[config.mk]
export PLATFORM = asap7
export DESIGN_NAME = uart_matmul_sequencer
export DESIGN_NICKNAME = d
export VERILOG_FILES = /design/src/rtl/uart_matmul_sequencer.sv
export SDC_FILE = /design/constraint.sdc
export NUM_CORES = 1
export LEC_CHECK = 0
export ABC_AREA = 1
export BUFFER_PORTS_ARGS = -buffer_cell BUFx4_ASAP7_75t_R
export CAP_MARGIN = 30
export CELL_PAD_IN_SITES_DETAIL_PLACEMENT = 1
export CELL_PAD_IN_SITES_GLOBAL_PLACEMENT = 1
export CORE_MARGIN = 2
export CORE_UTILIZATION = 48
export CORNER = TC
export DETAILED_ROUTE_END_ITERATION = 16
export PLACE_DENSITY = 0.89
export SKIP_LAST_GASP = 1
export SLEW_MARGIN = 20
export SYNTH_ARGS = -nofsm -noshare
export SYNTH_HDL_FRONTEND = slang
export SYNTH_SLANG_ARGS = --single-unit
[constraint.sdc]
# times in ps, capacitances in fF
create_clock -name clk -period 790 [get_ports clk]
set_input_delay 39.5 -clock clk [delete_from_list [all_inputs] [get_ports clk]]
set_output_delay 39.5 -clock clk [all_outputs]
set_load 1 [all_outputs]
[src/rtl/uart_matmul_sequencer.sv]
// Host-link sequencer between a byte UART and a matrix-multiply core.
// A session is a sync byte, then E bytes of A and E bytes of B, written
// straight into the core's operand buffers. The core is then started, and
// once it completes, the E results are streamed back MSB byte first.
// Inter-byte silence while loading, or a framing error, aborts to IDLE.
module uart_matmul_sequencer #(
  parameter int         N         = 4,
  parameter int         RES_W     = 24,
  parameter int         ADDR_W    = 4,
  parameter logic [7:0] SYNC_BYTE = 8'hA5,
  parameter int         TIMEOUT   = 1000000
) (
  input  logic              clk,
  input  logic              reset_n,
  input  logic [7:0]        rx_data,
  input  logic              rx_done,
  input  logic              rx_error,
  output logic              tx_start,
  output logic [7:0]        tx_data,
  input  logic              tx_busy,
  input  logic              tx_done,
  output logic              mem_we,
  output logic              mem_sel,
  output logic [ADDR_W-1:0] mem_addr,
  output logic [7:0]        mem_wdata,
  input  logic [RES_W-1:0]  res_rdata,
  output logic              mm_start,
  input  logic              mm_done,
  output logic              busy,
  output logic              err
);

  localparam int E         = N * N;
  localparam int RES_BYTES = RES_W / 8;
  localparam int BCNT_W    = (RES_BYTES > 1) ? $clog2(RES_BYTES) : 1;
  localparam int TMO_W     = (TIMEOUT > 1) ? $clog2(TIMEOUT + 1) : 1;

  localparam logic [ADDR_W-1:0] IDX_LAST  = ADDR_W'(E - 1);
  localparam logic [BCNT_W-1:0] BCNT_LAST = BCNT_W'(RES_BYTES - 1);
  localparam logic [TMO_W-1:0]  TMO_LAST  = TMO_W'(TIMEOUT - 1);

  // RD_LAT is the cycle in which the buffer's registered read data arrives;
  // it is captured at the end of that cycle.
  typedef enum logic [3:0] {
    IDLE,
    LOAD_A,
    LOAD_B,
    START,
    WAIT_MM,
    RD_RES,
    RD_LAT,
    TX_REQ,
    TX_WAIT
  } state_t;

  state_t              state_q, state_nxt;
  logic [ADDR_W-1:0]   idx_q, idx_nxt;
  logic [BCNT_W-1:0]   bcnt_q, bcnt_nxt;
  logic [TMO_W-1:0]    tmo_q, tmo_nxt;
  logic [RES_W-1:0]    shift_q;
  logic                shift_ld;
  logic                shift_sh;

  // idx is both the operand write address and the result read address.
  assign mem_addr = idx_q;
  assign busy     = (state_q != IDLE);

  // Control registers: state, element index, byte counter, inter-byte timer.
  always_ff @(posedge clk or negedge reset_n) begin
    if (!reset_n) begin
      state_q <= IDLE;
      idx_q   <= '0;
      bcnt_q  <= '0;
      tmo_q   <= '0;
    end else begin
      state_q <= state_nxt;
      idx_q   <= idx_nxt;
      bcnt_q  <= bcnt_nxt;
      tmo_q   <= tmo_nxt;
    end
  end

  // Result shift register: loaded from the core, shifted one byte per sent byte.
  always_ff @(posedge clk) begin
    if (shift_ld) begin
      shift_q <= res_rdata;
    end else if (shift_sh) begin
      shift_q <= shift_q << 8;
    end
  end

  // Next-state and output decode.
  always_comb begin
    state_nxt = state_q;
    idx_nxt   = idx_q;
    bcnt_nxt  = bcnt_q;
    tmo_nxt   = '0;
    shift_ld  = 1'b0;
    shift_sh  = 1'b0;
    mem_we    = 1'b0;
    mem_sel   = 1'b0;
    mem_wdata = 8'h00;
    mm_start  = 1'b0;
    tx_start  = 1'b0;
    tx_data   = 8'h00;
    err       = 1'b0;

    case (state_q)
      IDLE: begin
        if (rx_done && (rx_data == SYNC_BYTE)) begin
          state_nxt = LOAD_A;
          idx_nxt   = '0;
        end
      end

      LOAD_A, LOAD_B: begin
        mem_sel = (state_q == LOAD_B);
        // A framing error outranks a byte; a byte outranks the timeout.
        if (rx_error) begin
          err       = 1'b1;
          state_nxt = IDLE;
          idx_nxt   = '0;
        end else if (rx_done) begin
          mem_we    = 1'b1;
          mem_wdata = rx_data;
          if (idx_q == IDX_LAST) begin
            idx_nxt   = '0;
            state_nxt = (state_q == LOAD_A) ? LOAD_B : START;
          end else begin
            idx_nxt = idx_q + 1'b1;
          end
        end else if (tmo_q == TMO_LAST) begin
          err       = 1'b1;
          state_nxt = IDLE;
          idx_nxt   = '0;
        end else begin
          tmo_nxt = tmo_q + 1'b1;
        end
      end

      START: begin
        mm_start  = 1'b1;
        state_nxt = WAIT_MM;
      end

      WAIT_MM: begin
        if (mm_done) begin
          state_nxt = RD_RES;
          idx_nxt   = '0;
        end
      end

      RD_RES: begin
        state_nxt = RD_LAT;
      end

      RD_LAT: begin
        shift_ld  = 1'b1;
        bcnt_nxt  = '0;
        state_nxt = TX_REQ;
      end

      TX_REQ: begin
        tx_data = shift_q[RES_W-1 -: 8];
        if (!tx_busy) begin
          tx_start  = 1'b1;
          state_nxt = TX_WAIT;
        end
      end

      TX_WAIT: begin
        tx_data = shift_q[RES_W-1 -: 8];
        if (tx_done) begin
          if (bcnt_q != BCNT_LAST) begin
            shift_sh  = 1'b1;
            bcnt_nxt  = bcnt_q + 1'b1;
            state_nxt = TX_REQ;
          end else if (idx_q != IDX_LAST) begin
            idx_nxt   = idx_q + 1'b1;
            state_nxt = RD_RES;
          end else begin
            idx_nxt   = '0;
            state_nxt = IDLE;
          end
        end
      end

      default: begin
        state_nxt = IDLE;
        idx_nxt   = '0;
      end
    endcase
  end

endmodule

[After elaboration in Yosys (flattened, before gate mapping)]
Index checks and enable logic that the tools add are counted.
Cells by class
  add/sub/neg operators: 3
  reduce and logical (&&, ||, !) cells: 11
  bitwise gates (word level): 1
  mux-type cells: 49
  equality and inequality tests: 21
Operators by type and width (count)
  $mux W20: 4
  $mux W4: 16
  $mux W24: 2
  $mux W8: 4
  $pmux W4 S8: 1
  $add A20 B1 Y20 const B: 1
  $eq A20 B20 Y1 const B: 1
  $pmux W4 S5: 1
  $eq A4 B3 Y1 const B: 4
  $mux W1: 16
  $ne A2 B2 Y1 const B: 7
  $ne A4 B4 Y1 const B: 3
  $reduce_and A6 Y1: 2
  $eq A4 B2 Y1 const B: 2
  $eq A4 B4 Y1 const B: 2
  $eq A8 B8 Y1 const B: 1
  $mux W3: 2
  $add A4 B1 Y4 const B: 1
  $eq A4 B1 Y1 const B: 1
  $logic_not A4 Y1: 1
  $mux W2: 2
  $pmux W2 S2: 1
  $reduce_bool A2 Y1: 2
  $reduce_bool A4 Y1: 1
  6 further kinds: 7
Word-level totals
  flip-flop bits (word level): 54
  input bits: 39
  output and inout port bits: 26

[Depth between registers and ports, before layout]
Gate-level depths: netlist of run 1.
  depth in word-level cells: 6
  mapped depth: 9
  gate-level depth less buffers: 9

[Worst setup path after synthesis of run 1]
OpenSTA, ideal clock, no wires.
  path type: flip-flop to flip-flop
  start: reg state_q[1]
  end: reg bcnt_q[0]
  required time: 771.2 ps
  stages on the path, launching flop included: 10
  path slack: 495.1 ps
  buffers on the path: 2
  arrival time: 276.1 ps
  setup time: 18.8 ps
  cells stage by stage: DFFASRHQNx1 -> NAND2x2 -> INVx2 -> NAND2x2 -> NOR2x2 -> OA22x2 -> BUFx6f -> BUFx12f -> OAI21x1 -> OA21x2
Between the ends
  longest elaborated chain between the ends: 3
  elaborated cells between the ends (all ways): 7
  those cells by class: 4 x eq/ne; 1 x mux; 2 x reduce/logical
Ends and longest elaborated chain
  start: declaration: RTL line 56  | state_t state_q, state_nxt;
  start signal: assignment: RTL line 76  | state_q <= state_nxt;
  $eq A4 B4 Y1 or $eq A4 B3 Y1 (tied branches): RTL line 108  | case (state_q)
  $ne A2 B2 Y1 (no line) or $reduce_bool A2 Y1 (tied branches)
  $reduce_and A3 Y1 (no line)
  end signal: assignment: RTL line 78  | bcnt_q <= bcnt_nxt;
  end: declaration: RTL line 58  | logic [BCNT_W-1:0] bcnt_q, bcnt_nxt;
Several ways; a longest one is shown, not always the timed one.
A chain may end at the register's enable or synchronous reset.

[Worst setup path after layout of run 1]
  start: reg state_q[0]
  end: reg shift_q[11]
Between the ends
  longest elaborated chain between the ends: 3
  elaborated cells between the ends (all ways): 6
  those cells by class: 2 x eq/ne; 3 x mux; 1 x reduce/logical
Ends and longest elaborated chain
  $eq A4 B3 Y1 or $eq A4 B4 Y1 (tied branches): RTL line 108
  $mux W1: RTL line 108
  $mux W24 or $reduce_bool A2 Y1 (tied branches)
  end signal: assignment: RTL line 86  | shift_q <= res_rdata;
  end signal: assignment: RTL line 88  | shift_q <= shift_q << 8;
  end: declaration: RTL line 60  | logic [RES_W-1:0] shift_q;
Several ways; a longest one is shown, not always the timed one.

==> results of run 1 <==
## flip-flops by register name, summed over array words and instances (netlist names)
register  cells
shift_q      24
tmo_q        20
mem_addr      4
state_q       4
bcnt_q        2
## path summary, 6_finish.rpt
kind | startpoint | to | slack (ps) | depth (start not counted)
max | state_q[0]$_DFFE_PN0P_ | shift_q[11]$_DFFE_PP_ | 351 | 6
min | tx_busy | state_q[3]$_DFFE_PN0P_ | 8 | 3
max reg2reg | state_q[0]$_DFFE_PN0P_ | shift_q[11]$_DFFE_PP_ | 351 | 6
min reg2reg | bcnt_q[1]$_DFFE_PN0P_ | bcnt_q[1]$_DFFE_PN0P_ | 55 | 1
max in group asynchronous | reset_n | bcnt_q[0]$_DFFE_PN0P_ | 724 | 3
min in group asynchronous | reset_n | tmo_q[18]$_DFF_PN0_ | 29 | 3
## through the flow
stage | power, mW | util, % | instances | setup slack (ps)
floorplan | 0.329 | - | 413 | 495
global route | 0.406 | 60.2 | 558 | 339
finish | 0.388 | 60.2 | 558 | 351
CTS | 0.391 | 60.0 | 555 | 362
global placement | 0.351 | 58.6 | 539 | 374
detailed placement | 0.357 | 58.8 | 540 | 368
## worst register-to-register path: stages, from the launching register on
cell and delay (ps):
DFFASRHQNx1 96, INVx1 29, NOR2x1 17, AND2x2 86, OA22x2 133, NOR2x1 47
AO21x2 31
## power by group through the flow
stage	Combinational (mW)	Clock (mW)	Sequential, mW
floorplan	0.193	0	0.136
global placement	0.213	0	0.138
detailed placement	0.218	0	0.138
CTS	0.219	0.0369	0.135
global route	0.231	0.0388	0.137
finish	0.217	0.0365	0.135
## routing by layer
layer	up-vias	GRT usage, %
M4	24	3.34
M7	-	0
M1	1381	-
M2	1772	13.2
M3	120	12.0
M5	0	1.41
M6	0	0
## synthesized netlist by cell type
cell type / n / area share [%]
AND2x2: 18 / 3.2
AND3x1: 9 / 1.6
AND3x2: 7 / 1.5
AND3x4: 1 / 0.42
AND4x1: 2 / 0.42
AO21x1: 29 / 5.2
AO21x2: 21 / 4.4
AOI21x1: 17 / 4.1
AOI221x1: 1 / 0.42
BUFx12f: 3 / 1.6
BUFx2: 4 / 0.60
BUFx3: 1 / 0.18
BUFx4f: 1 / 0.24
BUFx6f: 1 / 0.30
DFFASRHQNx1: 30 / 23
DFFHQNx1: 24 / 14
INVx1: 44 / 4.0
INVx2: 4 / 0.48
NAND2x1: 35 / 6.3
NAND2x2: 3 / 0.90
NAND3x1: 6 / 2.0
NOR2x1: 98 / 18
NOR2x2: 3 / 0.90
NOR3x1: 1 / 0.33
NOR3x2: 1 / 0.60
OA211x2: 1 / 0.24
OA21x2: 3 / 0.63
OA22x2: 1 / 0.30
OAI21x1: 8 / 1.9
OR3x1: 3 / 0.54
OR4x1: 1 / 0.21
TIEHIx1: 1 / 0.090
XOR2x1: 1 / 0.36
XOR2x2: 1 / 0.33
## final cells by class
cell class                 instances  area (µm²)  share of cell area (%)
multi-input combinational        271        26.5                    45.3
tap                               72        2.10                    3.59
clock buffer                       5       0.365                   0.624
tie                               30        1.31                    2.24
clock inverter                     3       0.262                   0.449
sequential                        54        18.4                    31.4
timing repair buffer              75        7.41                    12.7
inverter                          48        2.16                    3.69
## logic make-up (layout without fill, tap and decap cells)
family,count (synthesis),after routing,share of synthesized area (%)
buf+inv,58,131,7.40
flops,54,54,37.9
xor+xnor,2,2,0.692
compound gates,81,81,17.3
other cells,1,30,0.0902
simple gates,188,188,36.7
## repair_timing
action,4_1_cts,5_1_grt
setup buffers,0,0
hold buffers,7,3
endpoints found under the setup margin,0,0
hold endpoints to repair,35,3
==> results.cfg, run 1 <==
[global_routing]
grt_max_degree = 44
grt_pass1_vias = 3348
grt-ovfl-total = 0
track_usage_pct = 6.12
grt_pass1_wl_um = 1610

[power_and_ir_drop]
clkPwrFrac_pct = 9.4
p_sw_mw = 0.166
comb_power_share_pct = 55.9
power_density_mw_per_mm2 = 6640
power.internal_mw = 0.222
ir_worst_vdd_v = 0.00226
p_leak_nw = 45.3
swShare_pct = 42.9
p_seq_share_pct = 34.7

[drt]
drtAntennaViolNets = 0
firstDrtPassIters = 3
routed_wl_um = 978
via_per_inst = 5.91
dr_wl_m4_um = 112
post_drt_wl_per_cell_um = 1.75
wl_m3_um = 445
m2_length_um = 392
vias = 3297
top_layer_used = M5
drc_errors = 0
drtIter0Drc = 57

[clock_tree]
cts_max_level = 2
clkSinkCount = 54
root_buffer = BUFx2
worstSkewPairLatency_ps = 62
cts_buffers = 5
cts_resized = 0
clock_path_buffers = 2
clkTransAtPathRegs_ps = 52
cts_tree = done

[sta]
whs_ps = 7.69
setup_violations = 0
fmax_mhz = 2280
slew_viol_final = 0
rsz0062_at_grt = false
final.setup_skew_ps = 7.62
fin_crit_ps = 439
relSlewSlack_pct = 36.2
setup_tns_ps = 0
hold_viol_final = 0
timing.final.crit_share_pct = 55.5
tightest_slew_ps = 204

[synth]
yosysWarnings = 1
ys_seq_elements = 54
ys_seq_area_share_pct = 37.9
synth_cell_type_count = 34
synth_area_um2 = 48.5
synth.avg_cell_area_um2 = 0.126
postSynthCellCount = 384

[floorplanning]
fp.dieH_um = 14.0
die_area_um2 = 197
start_util_pct = 49.9
chipWidth_um = 14.0
core-area_um2 = 97.1
rows = 36
io_pins = 65

[place]
postPlaceCellArea_um2 = 57.1
dp.final_hpwl_um = 788
gp_congestion = 0.533
port_buffers = 64

[worst_setup_path]
slowest_delay_ps = 122
worstPathArrival_ps = 500
crit_path_max_fanout = 43
worstSetupEndpointType = register
cp_num_buf_inv = 1
crit_chain = INVx1 > NOR2x1 > AND2x2 > OA22x2 > NOR2x1 > AO21x2
crit_family = compound AO/OA/AOI/OAI gates
cp_slowest_cell = OA22x2
worst_path_most_repeated_cell = NOR2x1
cp.required_ps = 852
startpoint_type = register
path_class = reg2reg

[cells_and_area]
syn_to_final_growth_pct = 20.6
stdcell_area_um2 = 58.5
final_layout_size_suffix_gt1_share_pct = 30.2
nets = 524
nFillCells = 751
n_antenna_cell = 0
most-common-layout-cells = NOR2x1, BUFx4, INVx1
mostFrequentLayoutCell = NOR2x1

[min_path]
hold_path.class = in2reg

[job]
maxCapViolCount = 0

[status]
status = finished, final reports clean
(Power assumes the default switching activity.)
==> inputs of run 2 (changes only) <==
--- a/config.mk
+++ b/config.mk
@@ -11,10 +11,10 @@
 export CELL_PAD_IN_SITES_DETAIL_PLACEMENT = 1
 export CELL_PAD_IN_SITES_GLOBAL_PLACEMENT = 1
 export CORE_MARGIN = 2
-export CORE_UTILIZATION = 48
+export CORE_UTILIZATION = 40
 export CORNER = TC
 export DETAILED_ROUTE_END_ITERATION = 16
-export PLACE_DENSITY = 0.89
+export PLACE_DENSITY = 0.8
 export SKIP_LAST_GASP = 1
 export SLEW_MARGIN = 20
 export SYNTH_ARGS = -nofsm -noshare
==> constraint.sdc (replaced) <==
# times in ps, capacitances in fF
create_clock -name clk -period 370 [get_ports clk]
set_input_delay 18.5 -clock clk [delete_from_list [all_inputs] [get_ports clk]]
set_output_delay 18.5 -clock clk [all_outputs]
set_load 1 [all_outputs]
==> run 2 against run 1 <==
Sequential power is 110% higher. Cell count is 6.6% higher. Die area is 14% higher. Routed wire length is 5.0% higher. Clock-buffer cell count stayed put. Combinational power is 120% higher. Via count is 4.4% higher. Flip-flop and latch count stayed put. Critical path type is now reg2out. Largest power group unchanged. Highest routed layer unchanged.
==> results.cfg, run 2 (synthesis gave the netlist of run 1 again) <==
[status]
status = finished, final reports clean

[cells_and_area]
nFillCells = 868
stdcell_area_um2 = 61.5
mostFrequentLayoutCell = NOR2x1
regMostFlops = shift_q
largest_reg_flops = 24
top_regs = shift_q: 24 flops, tmo_q: 20 flops
most-common-layout-cells = NOR2x1, BUFx4, INVx1
register_area_um2 = 18.4
n_antenna_cell = 0
syn_to_final_growth_pct = 26.9
final_layout_size_suffix_gt1_share_pct = 34.2
nets = 553
multi_input_area_um2 = 26.5

[power_and_ir_drop]
p_leak_nw = 47.9
ir_worst_vdd_v = 0.00422
power_density_mw_per_mm2 = 14000

[place]
gp_congestion = 0.523
postPlaceCellArea_um2 = 57.5
port_buffers = 64
dp.final_hpwl_um = 770

[clock_tree]
cts_tree = done
clkTransAtPathRegs_ps = 35
cts_max_level = 2
root_buffer = BUFx4
clkSinkCount = 54
clock_path_buffers = 2
worstSkewPairLatency_ps = 62
cts_buffers = 5
cts_resized = 0

[worst_setup_path]
startpoint_type = register
crit_path_max_fanout = 8
cp_slowest_cell = DFFASRHQNx1
slowest_delay_ps = 84
path_class = reg2out
worstSetupEndpointType = primary output
cp.required_ps = 352
crit_chain = NOR2x1 > AND2x2 > AOI21x1 > NOR2x1 > BUFx4
worst_path_most_repeated_cell = NOR2x1
crit_family = simple AND/OR/NAND/NOR gates
cp_num_buf_inv = 1
worstPathArrival_ps = 327

[sta]
rsz0062_at_grt = false
hold_viol_final = 0
setup_violations = 0
slew_viol_final = 0
fmax_mhz = 2890
setup_tns_ps = 0
tightest_slew_ps = 138
timing.final.crit_share_pct = 93.5
final.setup_skew_ps = 5.09
fin_crit_ps = 346
relSlewSlack_pct = 56.8

[global_routing]
busiest_layer = M3
grtUsagem2_pct = 10.2
grt_max_degree = 41
grt_pass1_vias = 3457
grt_pass1_wl_um = 1630
m3_usage_pct = 12.0
track_usage_pct = 5.40
grt-ovfl-total = 0
grt_util_m4_pct = 2.07

[drt]
post_drt_wl_per_cell_um = 1.73
firstDrtPassIters = 3
drtAntennaViolNets = 0
drtIter0Drc = 115
via_per_inst = 5.78
m2_length_um = 350
drc_errors = 0
wl_m3_um = 554
routed_wl_um = 1030
dr_wl_m4_um = 60
vias = 3442

[floorplanning]
start_util_pct = 41.2
die_area_um2 = 225
io_pins = 65
chipWidth_um = 15.0
rows = 40
fp.dieH_um = 15.0
core-area_um2 = 118

[job]
maxCapViolCount = 0

[min_path]
hold_path.class = in2reg
-- run 2: cell count changes in the layout (fill, tap and decap cells not counted) --
cell / before / now
INVx5: 0 / 1
BUFx3: 0 / 6
BUFx4: 64 / 69
INVx6: 1 / 0
INVx3: 2 / 0
CKINVDCx5p33: 0 / 2
BUFx2: 15 / 33
-- run 2: stage by stage --
stage | power, mW | utilization, % | hold slack [ps] | instances | worst slack (ps)
floorplan | 0.702 | - | -2.66 | 413 | 75.1
global placement | 0.755 | 48.8 | 36.3 | 550 | 54.4
detailed placement | 0.763 | 48.8 | 36.3 | 550 | 46.1
CTS | 0.859 | 51.3 | 0.323 | 581 | 7.45
global route | 0.902 | 52.2 | 0.0668 | 595 | 11.1
finish | 0.864 | 52.2 | 1.71 | 595 | 24.0
-- run 2: cell type report --
type | count | area share [%]
flip-flops and latches | 54 | 29.9
multi-input cells | 271 | 43.0
clock inverters | 3 | 1.21
inverters | 48 | 3.51
repair buffers | 104 | 15.6
well taps | 80 | 3.79
clock buffers | 5 | 0.830
tie cells | 30 | 2.13
-- run 2: report_power, final --
group          switching (mW)  internal (mW)
Clock                  0.0632         0.0307
Combinational           0.253          0.231
Sequential             0.0491          0.237
-- run 2: tightest hold or removal path: stages --
cell and delay (ps):
BUFx4 22, AO21x1 20, AO21x2 22
-- run 2: final timing paths --
kind                                         from                        to  slack (ps)  cells past startpoint
min reg2reg                 bcnt_q[1]$_DFFE_PN0P_     bcnt_q[1]$_DFFE_PN0P_          54                      1
max                        state_q[0]$_DFFE_PN0P_                tx_data[0]          24                      5
min                                 res_rdata[16]     shift_q[16]$_DFFE_PP_           2                      3
max reg2reg                state_q[0]$_DFFE_PN0P_  shift_q[2]$_SDFFCE_PN0P_          37                      9
max in group asynchronous                 reset_n   mem_addr[3]$_DFFE_PN0P_         324                      3
min in group asynchronous                 reset_n        tmo_q[0]$_DFF_PN0_          12                      3
-- run 2: layer usage --
metal / vias to the layer above / share of wire [%]
M1: 1438 / -
M2: 1835 / 34
M3: 118 / 54
M4: 51 / 5.8
M5: 0 / 6.1
M6: 0 / 0
M7: - / 0
-- run 2: timing repair --
| action | 4_1_cts | 5_1_grt |
|---|---|---|
| endpoints found under the hold margin | 43 | 10 |
| endpoints found under the setup margin | 0 | 3 |
| hold buffers | 23 | 10 |
| setup buffers | 0 | 4 |
==> inputs of run 3 (changes only) <==
--- a/config.mk
+++ b/config.mk
@@ -5,16 +5,16 @@
 export SDC_FILE = /design/constraint.sdc
 export NUM_CORES = 1
 export LEC_CHECK = 0
-export ABC_AREA = 1
+export ABC_AREA = 0
 export BUFFER_PORTS_ARGS = -buffer_cell BUFx4_ASAP7_75t_R
 export CAP_MARGIN = 30
 export CELL_PAD_IN_SITES_DETAIL_PLACEMENT = 1
 export CELL_PAD_IN_SITES_GLOBAL_PLACEMENT = 1
 export CORE_MARGIN = 2
-export CORE_UTILIZATION = 40
+export CORE_UTILIZATION = 45
 export CORNER = TC
 export DETAILED_ROUTE_END_ITERATION = 16
-export PLACE_DENSITY = 0.8
+export PLACE_DENSITY = 0.84
 export SKIP_LAST_GASP = 1
 export SLEW_MARGIN = 20
 export SYNTH_ARGS = -nofsm -noshare
==> constraint.sdc (replaced) <==
# times in ps, capacitances in fF
create_clock -name clk -period 320 [get_ports clk]
set_input_delay 16 -clock clk [delete_from_list [all_inputs] [get_ports clk]]
set_output_delay 16 -clock clk [all_outputs]
set_load 1 [all_outputs]
==> run 3 against run 2 <==
The run now ends with setup timing unresolved. Clock skew rose by 4.1 ps. Routed wire length rose by 19%. Clock power rose by 30%. Global-route usage rose by 1.7 points. Die area fell by 15%. First-iteration DRC count fell by 50%. Non-clock buffer count rose by 33. Combinational power fell by 4.8%. Flip-flop and latch count did not move. Via count rose by 6.2%.
==> results.cfg, run 3 <==
[status]
status = finished with violations
violations = setup timing

[min_path]
hold_path.class = in2reg
min-delay-start = res_rdata[6]
whs_path_depth = 4
whs_endpoint = shift_q[6]$_SDFFCE_PN0P_

[sta]
hold_viol_final = 0
setup_violations = 17
fin_ws_ps = -23.0
fmax_mhz = 2920
final.setup_skew_ps = 9.23
relSlewSlack_pct = 57.6
fin_crit_ps = 343
slew_viol_final = 0
timing.final.crit_share_pct = 107
whs_ps = 6.33
rsz0062_at_grt = true
tightest_slew_ps = 136

[global_routing]
grt-ovfl-total = 0
track_usage_pct = 7.11
grt_max_degree = 36
grt_pass1_vias = 3516
grt_pass1_wl_um = 1800

[cells_and_area]
most-common-layout-cells = BUFx4, BUFx2, DFFASRHQNx1, TIEHIx1, NAND2x1
syn_to_final_growth_pct = 38.6
largest_reg_flops = 24
utilization_pct = 65.5
final_layout_size_suffix_gt1_share_pct = 46.4
n_antenna_cell = 0
nets = 504
regMostFlops = shift_q
top_regs = shift_q: 24 flops, tmo_q: 20 flops
mostFrequentLayoutCell = BUFx4

[floorplanning]
chipWidth_um = 13.8
die_area_um2 = 191
rows = 35
io_pins = 65
core-area_um2 = 91.9
fp.dieH_um = 13.8
start_util_pct = 47.2

[synth]
synth_top_area_cell = DFFASRHQNx1
ys_seq_area_share_pct = 42.4
yosysTopAreaCellShare_pct = 26.2
synthTopCellsByArea = DFFASRHQNx1, DFFHQNx1, OA211x2, NAND2x1, AND3x1
synth_area_um2 = 43.4
ys_seq_elements = 54
synth.avg_cell_area_um2 = 0.140
postSynthCellCount = 309
synth.most_common_cell = DFFASRHQNx1
synthArstFlopShare_pct = 55.6
yosysWarnings = 1
synth_cell_type_count = 36
synth_commonest_cells = DFFASRHQNx1, NAND2x1, INVx1
synth_ff_type = DFFASRHQNx1

[clock_tree]
cts_buffers = 5
clkSinkCount = 54
clock_path_buffers = 2
worstSkewPairLatency_ps = 63
clkTransAtPathRegs_ps = 57
root_buffer = BUFx2
cts_max_level = 2
cts_tree = done

[drt]
drc_errors = 0
drtAntennaViolNets = 0
routed_wl_um = 1220
vias = 3657
drtIter0Drc = 58
firstDrtPassIters = 3
post_drt_wl_per_cell_um = 2.27
via_per_inst = 6.82

[worst_setup_path]
reg2reg_slack_ps = -0.6
cp_num_buf_inv = 3
worst_path_most_repeated_cell = BUFx6f
cp.required_ps = 304
crit_path_max_fanout = 10
crit_chain = BUFx6f > XOR2x2 > AND5x1 > BUFx6f > AND2x2 > BUFx4
r2r-start = state_q[1]$_DFFE_PN0P_
r2r-end = shift_q[12]$_DFFE_PP_
slowest_delay_ps = 78
crit_family = flip-flops
worstPathArrival_ps = 327
cp_slowest_cell = DFFASRHQNx1
worstSetupEndpointType = primary output
ff2ff_path_depth = 8
startpoint_type = register
path_class = reg2out

[place]
preCtsSetupSlack_ps = 12.5
dp.final_hpwl_um = 792
port_buffers = 64
gp_congestion = 0.530

[power_and_ir_drop]
power_density_mw_per_mm2 = 14700
p_leak_nw = 53.8
ir_worst_vdd_v = 0.00449

[job]
maxCapViolCount = 0
run 3: cell types whose count changed after synthesis, moves of 16 or more:
cell     previous run  this run
NOR2x1             98        16
AO21x1             29         9
OA211x2             1        22
INVx1              44        28
AO21x2             21         0
run 3: cells by family (layout without fill, tap and decap cells):
family | Yosys count | count (layout) | share of synthesized area, %
adder cells (fa/ha/maj) | 1 | 1 | 0.303
AND/OR/NAND/NOR | 124 | 124 | 27.1
flip-flops | 54 | 54 | 42.4
other | 1 | 30 | 0.101
buffers and inverters | 46 | 173 | 6.05
AO/OA/AOI/OAI | 75 | 76 | 21.2
XOR/XNOR | 8 | 8 | 2.96
run 3: repair_timing:
item / 4_1_cts / 5_1_grt
hold endpoints to repair: 56 / 1
gates cloned: 0 / 2
setup buffers: 7 / 5
gates resized for setup: 6 / 13
hold buffers: 38 / 1
pin swaps: 4 / 4
endpoints found under the setup margin: 10 / 39
run 3: worst reg2reg max path: stages (launching register included):
cell	delay, ps
DFFASRHQNx1	78
BUFx6f	27
BUFx12f	19
INVx1	14
AND4x1	56
BUFx10	43
NAND2x1	15
OA211x2	40
AOI21x1	13
run 3: how the worst max path moves through the flow:
stage	start	cells after the start	end	slack (ps)
after floorplan	tmo_q[1]$_DFF_PN0_	7	tmo_q[16]$_DFF_PN0_	-14
after global placement	tmo_q[4]$_DFF_PN0_	5	tmo_q[16]$_DFF_PN0_	18
after detailed placement	state_q[0]$_DFFE_PN0P_	6	state_q[0]$_DFFE_PN0P_	13
after CTS	tmo_q[7]$_DFF_PN0_	7	err	-23
after global routing	tmo_q[7]$_DFF_PN0_	7	err	-35
final	state_q[1]$_DFFE_PN0P_	6	mem_wdata[6]	-23
run 3: where the power goes:
group | total [mW] | switching (mW) | internal (mW)
clock | 0.122 | 0.0702 | 0.0515
combinational | 0.461 | 0.225 | 0.235
sequential | 0.298 | 0.0444 | 0.254
run 3: per-stage QoR:
step	std cells	power [mW]	TNS, ps	instance area (µm²)
floorplan	338	0.603	-23.2	44.6
global placement	475	0.699	0	53.8
detailed placement	475	0.708	0	53.8
CTS	528	0.842	-321	58.9
global route	536	0.912	-375	60.1
finish	536	0.881	-216	60.1
run 3: per-layer routing:
| metal | up-vias | GRT usage (%) | routed length, µm |
|---|---|---|---|
| M1 | 1375 | - | - |
| M2 | 1996 | 13.8 | 386 |
| M3 | 236 | 15.6 | 651 |
| M4 | 48 | 3.20 | 137 |
| M5 | 2 | 1.84 | 41 |
| M6 | 0 | 0 | 0 |
| M7 | - | 0 | 0 |
run 3: area by class of cell:
| class | instances | area, µm² |
|---|---|---|
| fill | 697 | 31.7 |
| clock buffer | 6 | 0.802 |
| timing repair buffer | 137 | 12.9 |
| clock inverter | 2 | 0.423 |
| inverter | 28 | 1.22 |
| sequential | 54 | 18.4 |
| tie | 30 | 1.31 |
| tap | 70 | 2.04 |
| multi-input combinational | 209 | 23.1 |
